File: src/rtl/combo_entry_ctrl.sv
// combo_entry_ctrl: keypad digit entry, password store/compare and failed-attempt lockout
module combo_entry_ctrl #(
    parameter int DIGITS         = 4,
    parameter int DIGIT_W        = 4,
    parameter int MAX_FAILS      = 3,
    parameter int LOCKOUT_CYCLES = 50_000_000,
    localparam int BW = DIGITS * DIGIT_W,
    localparam int CW = $clog2(DIGITS + 1),
    localparam int FW = $clog2(MAX_FAILS + 1),
    localparam int TW = $clog2(LOCKOUT_CYCLES + 1)
) (
    input  logic               clk,
    input  logic               reset_n,
    input  logic               setPW,
    input  logic               attPW,
    input  logic               digit_valid,
    input  logic [DIGIT_W-1:0] digit_in,
    input  logic               enter_pulse,
    input  logic               clear_pulse,
    output logic               match,
    output logic               key_inhibit,
    output logic [BW-1:0]      entry_buf,
    output logic [CW-1:0]      entry_cnt,
    output logic [FW-1:0]      fail_cnt,
    output logic               pw_set
);
    typedef enum logic [1:0] {IDLE, COLLECT, LOCKOUT} state_e;
    state_e state_q, state_d;
    logic [BW-1:0] buf_q, buf_d, pw_q, pw_d;
    logic [CW-1:0] cnt_q, cnt_d;
    logic [FW-1:0] fail_q, fail_d;
    logic [TW-1:0] tmr_q, tmr_d;
    logic match_q, match_d, pw_set_q, pw_set_d;
    logic armed, in_col, full, enter_ev, clear_ev, digit_ev, lock_go, tmr_done;
    assign armed    = setPW | attPW;
    assign in_col   = (state_q == COLLECT) && armed;
    assign full     = cnt_q == CW'(DIGITS);
    // enter beats clear beats digit; the loser in a shared cycle is dropped
    assign enter_ev = in_col && enter_pulse;
    assign clear_ev = in_col && clear_pulse && !enter_pulse;
    assign digit_ev = in_col && digit_valid && !enter_pulse && !clear_pulse && !full;
    assign lock_go  = enter_ev && !setPW && !match_q && (fail_q + FW'(1) == FW'(MAX_FAILS));
    assign tmr_done = tmr_q == TW'(LOCKOUT_CYCLES - 1);
    always_ff @(posedge clk or negedge reset_n) begin
        if (!reset_n) state_q <= IDLE;
        else          state_q <= state_d;
    end
    always_comb begin
        state_d = state_q;
        case (state_q)
            IDLE:    state_d = armed ? COLLECT : IDLE;
            COLLECT: state_d = lock_go ? LOCKOUT : (armed ? COLLECT : IDLE);
            LOCKOUT: state_d = tmr_done ? IDLE : LOCKOUT;
            default: state_d = IDLE;
        endcase
    end
    always_comb begin
        key_inhibit = state_q == LOCKOUT;
    end
    always_comb begin
        buf_d    = buf_q;
        cnt_d    = cnt_q;
        pw_d     = pw_q;
        pw_set_d = pw_set_q;
        fail_d   = fail_q;
        tmr_d    = (state_q == LOCKOUT && !tmr_done) ? tmr_q + TW'(1) : '0;
        if ((state_q == IDLE && armed) || enter_ev || clear_ev) begin
            buf_d = '0;
            cnt_d = '0;
        end else if (digit_ev) begin
            buf_d = (buf_q << DIGIT_W) | BW'(digit_in);
            cnt_d = cnt_q + CW'(1);
        end
        if (enter_ev && setPW) begin
            pw_d     = buf_q;
            pw_set_d = 1'b1;
            fail_d   = '0;
        end else if (enter_ev) begin
            fail_d = match_q ? '0 : fail_q + FW'(1);
        end
        if (state_q == LOCKOUT && tmr_done) fail_d = '0;
        // only meaningful while the entry stays in COLLECT across this edge
        match_d = (state_q == COLLECT) && (state_d == COLLECT) && full && pw_set_q && (buf_q == pw_q);
    end
    always_ff @(posedge clk or negedge reset_n) begin
        if (!reset_n) begin
            buf_q    <= '0;
            cnt_q    <= '0;
            pw_q     <= '0;
            pw_set_q <= 1'b0;
            fail_q   <= '0;
            tmr_q    <= '0;
            match_q  <= 1'b0;
        end else begin
            buf_q    <= buf_d;
            cnt_q    <= cnt_d;
            pw_q     <= pw_d;
            pw_set_q <= pw_set_d;
            fail_q   <= fail_d;
            tmr_q    <= tmr_d;
            match_q  <= match_d;
        end
    end
    assign match     = match_q;
    assign entry_buf = buf_q;
    assign entry_cnt = cnt_q;
    assign fail_cnt  = fail_q;
    assign pw_set    = pw_set_q;
endmodule

File: config.mk
export PLATFORM = ihp-sg13g2
export DESIGN_NAME = combo_entry_ctrl
export DESIGN_NICKNAME = d
export VERILOG_FILES = /design/src/rtl/combo_entry_ctrl.sv
export SDC_FILE = /design/constraint.sdc
export NUM_CORES = 1
export LEC_CHECK = 0
export BUFFER_PORTS_ARGS = -buffer_cell sg13g2_buf_2
export CAP_MARGIN = 20
export CORE_ASPECT_RATIO = 1.4
export CORE_MARGIN = 18
export CORE_UTILIZATION = 59
export CTS_BUF_LIST = sg13g2_buf_4
export CTS_CLUSTER_DIAMETER = 30
export DETAILED_ROUTE_END_ITERATION = 6
export PLACE_DENSITY = 0.89
export SYNTH_ARGS = -nofsm -noshare
export SYNTH_HDL_FRONTEND = slang
export SYNTH_SLANG_ARGS = --single-unit
File: constraint.sdc
create_clock -name clk -period 1.6 [get_ports clk]
set_input_delay 0.16 -clock clk [delete_from_list [all_inputs] [get_ports clk]]
set_output_delay 0.16 -clock clk [all_outputs]
set_load 0.03 [all_outputs]
# --- Yosys cells after proc, flatten, opt, wreduce, memory -nomap -nowiden ---
# Cells that the tools add are included.
op_classes:
  n_reduce_logical: 30
  mux: 13
  eq_ne: 7
  n_addsub: 3
  bitwise: 2
op_table:
  columns: ["cell", "count"]
  rows:
  - ["$mux W16", 2]
  - ["$add A26 B1 Y26 const B", 1]
  - ["$eq A26 B26 Y1 const B", 1]
  - ["$mux W26", 1]
  - ["$logic_and A1 B1 Y1", 19]
  - ["$eq A16 B16 Y1", 1]
  - ["$or A16 B4 Y16", 1]
  - ["$mux W2", 6]
  - ["$logic_not A1 Y1", 6]
  - ["$mux W3", 2]
  - ["$pmux W2 S3", 1]
  - ["$eq A2 B1 Y1 const B", 2]
  - ["$eq A2 B2 Y1 const B", 2]
  - ["$add A3 B1 Y3 const B", 1]
  - ["$eq A3 B3 Y1 const B", 1]
  - ["$reduce_bool A3 Y1", 1]
  - ["$add A2 B1 Y2 const B", 1]
  - ["$logic_not A2 Y1", 1]
  - ["$logic_or A1 B1 Y1", 2]
  - ["$reduce_bool A2 Y1", 1]
  - ["$mux W1", 1]
  - ["$or A1 B1 Y1", 1]
totals:
  in_bits: 11
  register_bits: 67
  output_inout_bits: 24

# --- Longest topological paths before layout ---
# Gate-level depths: netlist (run 1).
logic_depth:
  depth_word: 13
  ltp_mapped: 6
  ltp_nobuf: 5

# --- Worst setup path before layout (run 1) ---
# OpenSTA, ideal clock, no wires.
synth_timing:
  kind: "register to register"
  startpoint: "reg tmr_q[1]"
  endpoint: "reg tmr_q[22]"
  arrival_time_ns: 0.992
  path_stages_with_launch: 7
  t_required_ns: 1.462
  n_path_buf: 2
  slack_ns: 0.470
  path_cell_list: "dfrbpq_1 -> and4_1 -> buf_8 -> nand4_1 -> buf_4 -> or3_1 -> a221oi_1"
synth_via:
  elab_chain_len: 4
  word_cells_on_any_way: 5
  cone_classes: "add/sub: 1; eq/ne: 1; mux: 1; reduce/logical: 2"
synth_lines:
  columns: ["element", "line", "source"]
  rows:
  - ["start, declared", "32", "logic [TW-1:0] tmr_q, tmr_d;"]
  - ["start signal, assigned", "100", "tmr_q <= tmr_d;"]
  - ["branches (longest 3 deep; another with $add A26 B1 Y26)", null, null]
  - ["$mux W26 (*)", "66", "tmr_d = (state_q == LOCKOUT && !tmr_done) ? tmr_q + TW'(1) : '0;"]
  - ["via tmr_d[22]", "32", null]
# Mark *: on every way through the listed nets, which the timed path passes.
# A chain may end at the register's enable or synchronous reset.

# --- Worst setup path after layout (run 1) ---
layout_timing:
  startpoint: "reg tmr_q[7]"
  endpoint: "reg tmr_q[8]"
# The elaborated chain is that of the path after synthesis.

==> reports/metrics.cfg, run 1 <==
[clock_network]
cts_tree=built
buffer_levels_on_the_longest_clock_path=2
clkLatencyLatePin_ns=0.28
ctsRootBufferMaster=buf_4
clock-sinks=67
numCtsBuffers=17
clk_pin_slew_ns=0.04
resized_cells_post_cts=0
h_tree_depth=4
post-cts-setup-buffer-count=0
holdBufCountCts=0

[placed_design]
buffer_ports.inserted=34
placement.cell_area_mm2=0.006791
dpl.hpwl_um=8494
finalWeightedCongestion=0.5292

[timing]
timing_worst_slew_pin_value_ns=0.3348
totalNegativeSetupSlack_ns=0
worst_clock_skew_ns=0.005487
hold_viol=0
final-setup-viol-count=0
post-route-min-period_ns=1.350
final_max_slew_viol_count=0
rsz_0062_raised_after_global_routing=no
timing.final.crit_share=0.8436
drv_fanout=1
maximum_frequency_from_static_timing_analysis_mhz=740.9
slew-limit-headroom=0.8665

[cells_and_area]
layout-drive-gt1-share=0.1324
insertedDiodeCount=0
postLayoutCellArea_mm2=0.007109
area_delta_synth_final_pct=11.43
n_fill_cell=481
finish.net_count=438
utilization=0.6727

[grt]
first_global_vias=2909
globalRoute.totalOverflow=0
grt_pass1_wl_um=18370
grt.total_usage=0.08138
largest_net_degree_at_the_start_of_global_routing=17
grt_antenna_before_repair=0

[worst_setup_path]
largest_delay_share_family_worst_path=simple AND/OR/NAND/NOR gates
worst_path_max_delay_cell=nor3_2
max_fo_critical_path=7
ff2ff_setup_slack_ns=0.25
chain_of_cells_forming_the_critical_path=nor4_1 > nand4_1 > nor3_2 > buf_1 > nor3_1
regToRegStartpoint=tmr_q[7]
setup.worst_path.start_class=register
critical_path.endpoint_type=register
worst_r2r_path_depth=5
path_buf_inv=1
worstSetupPathDepth=5
cpPeakStageDelay_ns=0.29
worstPathArrival_ns=1.51
worstPathRequired_ns=1.76
critical_path_class=reg -> reg
reg2reg_to=tmr_q[8]

[synth]
sequential_fraction_of_the_synthesis_area=0.5145
synth_area_leaders=dfrbpq_1 51%, mux2_1 4.6%, xnor2_1 4.3%
synthFlopType=dfrbpq_1
synth_seq_cells=67
synth.distinct_cells=31
synth_top_area_cell=dfrbpq_1
post_synth_inst_count=353
yosys_warnings=1
yosysMostFrequentCell=dfrbpq_1
mappedNetlistArea_mm2=0.006379
synth_area_per_cell_um2=18.07
synthDominantCellAreaShare=0.5145
synth_commonest_cells=67 x dfrbpq_1, 25 x inv_1, 22 x nand4_1
number_of_nets_in_the_synthesized_netlist=364

[floorplanning]
initial_core_util=0.6037
die_height_um=159.0
die_area_mm2=0.01970
boundaryPins=35
rows=32
n_tap_cell=0
core-area_mm2=0.01057
die_w_um=123.9

[route]
postRouteAntennaNets=0
viasPerCell=6.747
detail_route.wirelength_um=11060
routed_wire_length_per_instance_um=25.25
drt_drc_violations_left=0
route.vias.total=2955
firstDrtPassIters=4
detail_route.iter0.violations=243

[outcome]
failed_checks=max-fanout violations
status=complete, but fails checks

[power]
power.total_w=0.003263
power_leakage_nw=256.1
p_per_area_mw_per_mm2=459.0
ir_drop_v=0.004936

[worst_hold_path]
hold_path_class=in -> reg
worst_hold_path.endpoint=entry_buf[2]
min_delay_path_depth=3
hold_path.startpoint=digit_in[2]

[run]
max_cap_viol_count=0

## per-stage QoR
| step | hold WS [ns] | setup WS, ns | cells |
|---|---|---|---|
| finish | 0.05413 | 0.2502 | 438 |
| CTS | 0.04130 | 0.2535 | 438 |
| detailed placement | 0.3179 | 0.2709 | 408 |
| global route | 0.02596 | 0.1247 | 438 |
| floorplan | 0.2570 | 0.4702 | 353 |
| global placement | 0.3114 | 0.3203 | 408 |
## how the worst max path moves through the flow
stage                      endpoint     start  slack (ns)
after detailed placement  tmr_q[22]  tmr_q[0]        0.27
final                      tmr_q[8]  tmr_q[7]        0.25
after floorplan           tmr_q[22]  tmr_q[1]        0.47
after CTS                 tmr_q[22]  tmr_q[0]        0.25
after global routing      tmr_q[22]  tmr_q[0]        0.12
after global placement    tmr_q[20]  tmr_q[0]        0.32
## state kept, by name, summed over array words and instances, names as in the netlist
| signal | count |
|---|---|
| tmr_q | 26 |
| entry_buf | 16 |
| pw_q | 16 |
| entry_cnt | 3 |
| fail_cnt | 2 |
| state_q | 2 |
| match | 1 |
| pw_set | 1 |
## area by class of cell
type	instances	area, um2	area share
inverters	25	136.1	0.01914
clock inverters	13	70.76	0.009954
clock buffers	17	246.8	0.03471
flip-flops and latches	67	3282	0.4617
repair buffers	78	633.2	0.08908
multi-input cells	238	2740	0.3854
## worst register-to-register path: stages, from the launching register on
cell	delay [ns]
dfrbpq_1	0.21
nor4_1	0.23
nand4_1	0.25
nor3_2	0.29
buf_1	0.19
nor3_1	0.07
## cell families after synthesis
group | Yosys count | share of synthesized area
AO/OA/AOI/OAI | 62 | 0.1089
AND/OR/NAND/NOR | 130 | 0.2068
buffers and inverters | 48 | 0.05603
multiplexers | 16 | 0.04551
XOR/XNOR | 30 | 0.06826
flip-flops | 67 | 0.5145
## power by group
| part | internal (W) | switching [W] |
|---|---|---|
| clock | 0.000410 | 0.000398 |
| sequential | 0.00228 | 0.0000161 |
| combinational | 0.0000586 | 0.0000963 |
| total | 0.00275 | 0.000511 |
## cells in the final DEF, fill, tap and decap left out, types with 2 or more instances in the layout
cell,netlist,routed
nand2_1,12,12
dfrbpq_1,67,67
a21o_1,10,10
xnor2_1,19,19
xor2_1,11,11
and3_1,2,2
nand4_1,22,22
nor3_2,3,3
or2_1,2,2
and2_1,7,7
buf_1,15,41
buf_4,2,17
nand2b_1,9,9
or3_1,12,12
a221oi_1,17,17
or4_1,5,5
nor4_1,2,2
nor3_1,14,14
a22oi_1,2,2
nor2_1,11,11
inv_1,25,38
buf_2,4,37
mux2_1,16,16
o21ai_1,20,20
a21oi_1,13,13
nand3_1,21,21
and4_1,5,5
## layer usage
metal   GRT usage  vias to the layer above  routed length (um)
Metal5          0                        -                   0
Metal4   0.001883                        0                 657
Metal3     0.1023                      121                4009
Metal2     0.2392                     1341                6393
Metal1          -                     1493                   -
Note: power is estimated with default switching activity, not from simulation.
==> run 2, diff against run 1 <==
Clock period 1.6 ns to 1.3 ns, I/O delays scaled along.
==> run 2 against run 1 <==
The run still ends with max-fanout violations unresolved. Setup slack worse by 0.15 ns. Cell count is 2.5% higher. Total power is 24% higher. Global-route usage is 0.076 points lower. Critical path depth is 1 higher. Sequential share of layout area is 0.84 points lower.
==> reports/metrics.cfg, run 2 (same netlist as run 1, synthesis figures left out) <==
[route]
metal3_length_um=4128  ; +3.0%
metal4WireLength_um=676  ; +2.9%
route.vias.total=3053  ; +3.3%
routed_wire_length_per_instance_um=25.22  ; -0.10%
detail_route.iter0.violations=248  ; +2.1%
postRouteAntennaNets=0  ; unchanged
detail_route.wirelength_um=11330  ; +2.4%
drt_drc_violations_left=0  ; unchanged
firstDrtPassIters=5  ; +1
routedLengthmetal2_um=6522  ; +2.0%
viasPerCell=6.800  ; +0.79%

[worst_setup_path]
worstPathRequired_ns=1.46  ; -0.30 ns
ff2ff_setup_slack_ns=0.1  ; -0.15 ns
worst_r2r_path_depth=6  ; +1
regToRegStartpoint=tmr_q[1]
critical_path_class=reg -> reg
reg2reg_to=tmr_q[17]
setup.worst_path.start_class=register
critical_path.endpoint_type=register
worstPathArrival_ns=1.37  ; -0.14 ns
max_fo_critical_path=5  ; -2

[cells_and_area]
finish.net_count=449  ; +2.5%
n_fill_cell=482  ; +0.21%
layout-drive-gt1-share=0.1559  ; +0.02348
top_register=tmr_q
area_delta_synth_final_pct=13.51
layout.cells.most_common=dfrbpq_1
layout.cells.most_common_list=67 x dfrbpq_1, 44 x buf_2, 41 x buf_1, 38 x inv_1, 22 x nand4_1
largest_reg_flops=26  ; unchanged
post_layout_nonfiller_instances=449  ; +2.5%
insertedDiodeCount=0  ; unchanged

[timing]
maximum_frequency_from_static_timing_analysis_mhz=830.1  ; +12%
timing.final.crit_share=0.9266  ; +0.08303
hold_viol=0  ; unchanged
drv_fanout=1  ; unchanged
worst_clock_skew_ns=0.004351  ; -0.001136 ns
rsz_0062_raised_after_global_routing=no
totalNegativeSetupSlack_ns=0  ; unchanged
final_max_slew_viol_count=0  ; unchanged
final-setup-viol-count=0  ; unchanged
timing_worst_slew_pin_value_ns=0.3194  ; -0.01537 ns
post-route-min-period_ns=1.205  ; -0.1452 ns
slew-limit-headroom=0.8726  ; +0.006130

[grt]
grt_antenna_before_repair=0  ; unchanged
grt.total_usage=0.08062  ; -0.0007639
largest_net_degree_at_the_start_of_global_routing=17  ; unchanged
first_global_vias=2899  ; -0.34%
globalRoute.totalOverflow=0  ; unchanged
grt_pass1_wl_um=18220  ; -0.82%

[run]
max_cap_viol_count=0  ; unchanged

[clock_network]
buffer_levels_on_the_longest_clock_path=2  ; unchanged
h_tree_depth=4  ; unchanged
clkLatencyLatePin_ns=0.28  ; about the same
ctsRootBufferMaster=buf_4
clock-sinks=67  ; unchanged
cts_tree=built
clk_pin_slew_ns=0.04  ; about the same
numCtsBuffers=17  ; unchanged

[floorplanning]
die_area_mm2=0.01970  ; unchanged
die_height_um=159.0  ; unchanged
rows=32  ; unchanged
n_tap_cell=0  ; unchanged
initial_core_util=0.6037  ; unchanged
boundaryPins=35  ; unchanged
core-area_mm2=0.01057  ; unchanged
die_w_um=123.9  ; unchanged

[worst_hold_path]
worst_hold_path.endpoint=entry_buf[2]
hold_path_class=in -> reg
hold_path.startpoint=digit_in[2]
min_delay_path_depth=3  ; unchanged

[power]
ir_drop_v=0.003699  ; -25%
p_per_area_mw_per_mm2=556.6  ; +21%
power_leakage_nw=245.7  ; -4.1%

[placed_design]
place_inst=417  ; +2.2%
buffer_ports.inserted=34  ; unchanged
finalWeightedCongestion=0.5263  ; -0.55%
dpl.hpwl_um=8541  ; +0.56%

[outcome]
status=complete, but fails checks
failed_checks=max-fanout violations

[run 2: changes by cell type in the layout (fill, tap and decap cells not counted)]
cell,previous run,this run
nor4_2,0,1
buf_2,37,44
nor4_1,2,1
buf_4,17,21
[run 2: worst max-delay path by stage]
stage | startpoint | end | slack (ns) | depth (start not counted)
floorplan | tmr_q[1] | tmr_q[22] | 0.17 | 6
global placement | tmr_q[14] | tmr_q[24] | 0.13 | 5
detailed placement | tmr_q[7] | tmr_q[22] | 0.06 | 5
CTS | tmr_q[7] | tmr_q[22] | 0.04 | 5
global route | tmr_q[21] | tmr_q[8] | 0.02 | 5
finish | tmr_q[1] | tmr_q[17] | 0.1 | 6
[run 2: power by group]
group          internal, W  switching, W
sequential         0.00281     0.0000205
combinational    0.0000777      0.000123
clock             0.000505      0.000494
total              0.00339      0.000637
[run 2: metal layers]
| metal | track usage | up-vias | share of wire |
|---|---|---|---|
| Metal4 | 0.0004708 | 0 | 0.060 |
| Metal3 | 0.1007 | 136 | 0.36 |
| Metal5 | 0 | - | 0 |
| Metal1 | - | 1510 | - |
| Metal2 | 0.2392 | 1407 | 0.58 |
[run 2: repair_timing]
| item | 4_1_cts | 5_1_grt |
|---|---|---|
| setup endpoints to repair | 0 | 10 |
| resized for setup | 0 | 4 |
| hold buffers | 0 | 0 |
| setup buffers | 0 | 2 |
[run 2: layout make-up]
type	count	area [um2]	area share
sequential	67	3282	0.4533
multi-input combinational	238	2751	0.3799
timing repair buffer	89	754.8	0.1042
clock buffer	17	246.8	0.03408
inverter	25	136.1	0.01879
clock inverter	13	70.76	0.009772
[run 2: through the flow]
step	hold WS [ns]	power [W]	instance area (um2)	worst slack, ns	util
finish	0.02966	0.004031	7241	0.09536	0.6853
global route	0.003007	0.004141	7241	0.02445	0.6853
CTS	0.01635	0.004050	7210	0.04014	0.6823
detailed placement	0.3164	0.003063	6893	0.06478	0.6523
global placement	0.2968	0.003051	6893	0.1282	0.6523
floorplan	0.2270	0.002966	6379	0.1702	-
[run 2: critical path: stages (launching register included)]
cell	delay, ns
dfrbpq_1	0.22
and4_1	0.22
nand4_1	0.16
buf_1	0.11
buf_1	0.12
or4_1	0.21
nand4_1	0.05
==> run 3, diff against run 2 <==
Settings changed: HOLD_SLACK_MARGIN set to 0.03.
==> run 3 against run 2 <==
Die area stayed put. Maximum frequency is 0.12% lower. Largest cell class unchanged. Sequential power is essentially flat. Wire length increased by 1.3%. Via count decreased by 0.33%. Utilization up 0.62 points. Clock skew grew 0.00053 ns. The run still ends with max-fanout violations unresolved.
==> reports/metrics.cfg, run 3 (same netlist as run 1, synthesis figures left out) <==
[route]
route.vias.total=3043  ; -0.33%
routed_wire_length_per_instance_um=25.32  ; +0.38%
drt_drc_violations_left=0  ; unchanged
viasPerCell=6.717  ; -1.2%
firstDrtPassIters=5  ; unchanged
detail_route.wirelength_um=11470  ; +1.3%
postRouteAntennaNets=0  ; unchanged
detail_route.iter0.violations=236  ; -4.8%

[clock_network]
clk_pin_slew_ns=0.04  ; about the same
numCtsBuffers=17  ; unchanged
ctsRootBufferMaster=buf_4
clkLatencyLatePin_ns=0.28  ; about the same
clock-sinks=67  ; unchanged
buffer_levels_on_the_longest_clock_path=2  ; unchanged
cts_tree=built
h_tree_depth=4  ; unchanged

[timing]
timing_worst_slew_pin_value_ns=0.3218  ; +0.002361 ns
final-setup-viol-count=0  ; unchanged
timing.final.crit_share=0.9277  ; +0.001097
hold_viol=0  ; unchanged
worst_clock_skew_ns=0.004880  ; +0.0005287 ns
slew-limit-headroom=0.8717  ; -0.0009420
rsz_0062_raised_after_global_routing=no
worst_hold_slack_ns=0.08634  ; +0.05668 ns
totalNegativeSetupSlack_ns=0  ; unchanged
maximum_frequency_from_static_timing_analysis_mhz=829.1  ; -0.12%
drv_fanout=1  ; unchanged
post-route-min-period_ns=1.206  ; +0.001426 ns
final_max_slew_viol_count=0  ; unchanged

[cells_and_area]
final-seq-area_mm2=0.003282  ; unchanged
area_delta_synth_final_pct=14.53
finish.net_count=453  ; +0.89%
top_register=tmr_q
total_area_of_multi_input_combinational_cells_mm2=0.002751  ; unchanged
layout.cells.most_common=dfrbpq_1
insertedDiodeCount=0  ; unchanged
n_fill_cell=464  ; -3.7%
layout-drive-gt1-share=0.1545  ; -0.001377
largest_reg_flops=26  ; unchanged
layout.cells.most_common_list=67 x dfrbpq_1, 44 x buf_2, 41 x buf_1, 38 x inv_1, 22 x nand4_1

[floorplanning]
die_height_um=159.0  ; unchanged
die_area_mm2=0.01970  ; unchanged
core-area_mm2=0.01057  ; unchanged
rows=32  ; unchanged
initial_core_util=0.6037  ; unchanged
n_tap_cell=0  ; unchanged
die_w_um=123.9  ; unchanged
boundaryPins=35  ; unchanged

[worst_setup_path]
worstPathArrival_ns=1.37  ; about the same
max_fo_critical_path=5  ; unchanged
cpPeakStageDelay_ns=0.23  ; about the same
chain_of_cells_forming_the_critical_path=and4_1 > nand4_1 > buf_1 > buf_1 > or4_1 > nand4_1
critical_path_class=reg -> reg
worst_path_max_delay_cell=and4_1
setup.worst_path.start_class=register
worstPathRequired_ns=1.46  ; about the same
critical_path.endpoint_type=register

[outcome]
failed_checks=max-fanout violations
status=complete, but fails checks

[power]
ir_drop_v=0.003706  ; +0.19%
power_leakage_nw=245.3  ; -0.15%
p_per_area_mw_per_mm2=552.9  ; -0.66%

[run]
max_cap_viol_count=0  ; unchanged

[placed_design]
dpl.hpwl_um=8541  ; unchanged
finalWeightedCongestion=0.5263  ; unchanged
buffer_ports.inserted=34  ; unchanged

[grt]
first_global_vias=2915  ; +0.55%
grt_pass1_wl_um=18360  ; +0.75%
globalRoute.totalOverflow=0  ; unchanged
grt_antenna_before_repair=0  ; unchanged
grt.total_usage=0.08133  ; +0.0007130
largest_net_degree_at_the_start_of_global_routing=17  ; unchanged

[worst_hold_path]
hold_path_class=in -> async

-- run 3: cell count changes in the layout (fill, tap and decap cells not counted) --
cell           previous run  this run
dlygate4sd3_1             0         4
-- run 3: area by class of cell --
class | count | share of cell area
Clock inverter | 13 | 0.009685
Timing Repair Buffer | 93 | 0.1122
Inverter | 25 | 0.01862
Clock buffer | 17 | 0.03377
Sequential cell | 67 | 0.4492
Multi-Input combinational cell | 238 | 0.3765
-- run 3: final timing paths --
| kind | cells after the start | from | slack, ns | endpoint |
|---|---|---|---|---|
| max | 6 | tmr_q[1] | 0.09 | tmr_q[17] |
| min | 1 | reset_n | 0.09 | entry_buf[15] |
| max reg2reg | 6 | tmr_q[1] | 0.09 | tmr_q[17] |
| min reg2reg | 1 | pw_q[13] | 0.33 | pw_q[13] |
| max in group asynchronous | 3 | reset_n | 0.76 | entry_cnt[0] |
| min in group clk | 3 | digit_valid | 0.09 | entry_buf[7] |
-- run 3: routing by layer --
layer,up-vias,wire [um],GRT usage
Metal2,1407,6650,0.2413
Metal3,119,4137,0.1015
Metal1,1517,-,-
Metal5,-,0,0
Metal4,0,683,0.0004708
-- run 3: critical path, delay by kind of cell, from the launching register on --
kind	cells	cell delay, ns
flip-flops	1	0.22
buffers and inverters	2	0.23
AND/OR/NAND/NOR	4	0.65
-- run 3: per-stage QoR --
step	util	total power (W)	cell area (um2)	cells	setup slack, ns
3_5_place_dp	0.6523	0.003063	6893	417	0.06478
3_3_place_gp	0.6523	0.003051	6893	417	0.1282
6_report	0.6914	0.004040	7307	453	0.09393
2_1_floorplan	-	0.002966	6379	353	0.1702
4_1_cts	0.6870	0.004055	7259	450	0.04014
5_1_grt	0.6914	0.004149	7307	453	0.02445
-- run 3: power breakdown --
part           total [W]  internal, W  switching, W
sequential       0.00283      0.00281     0.0000206
clock            0.00100     0.000505      0.000496
combinational   0.000208    0.0000841      0.000124
total            0.00404      0.00340      0.000640
-- run 3: repair_timing --
action / in CTS / in global routing
resized for setup: 0 / 4
endpoints found under the setup margin: 0 / 10
hold endpoints to repair: 3 / 1
setup buffers: 0 / 2
hold buffers: 3 / 1
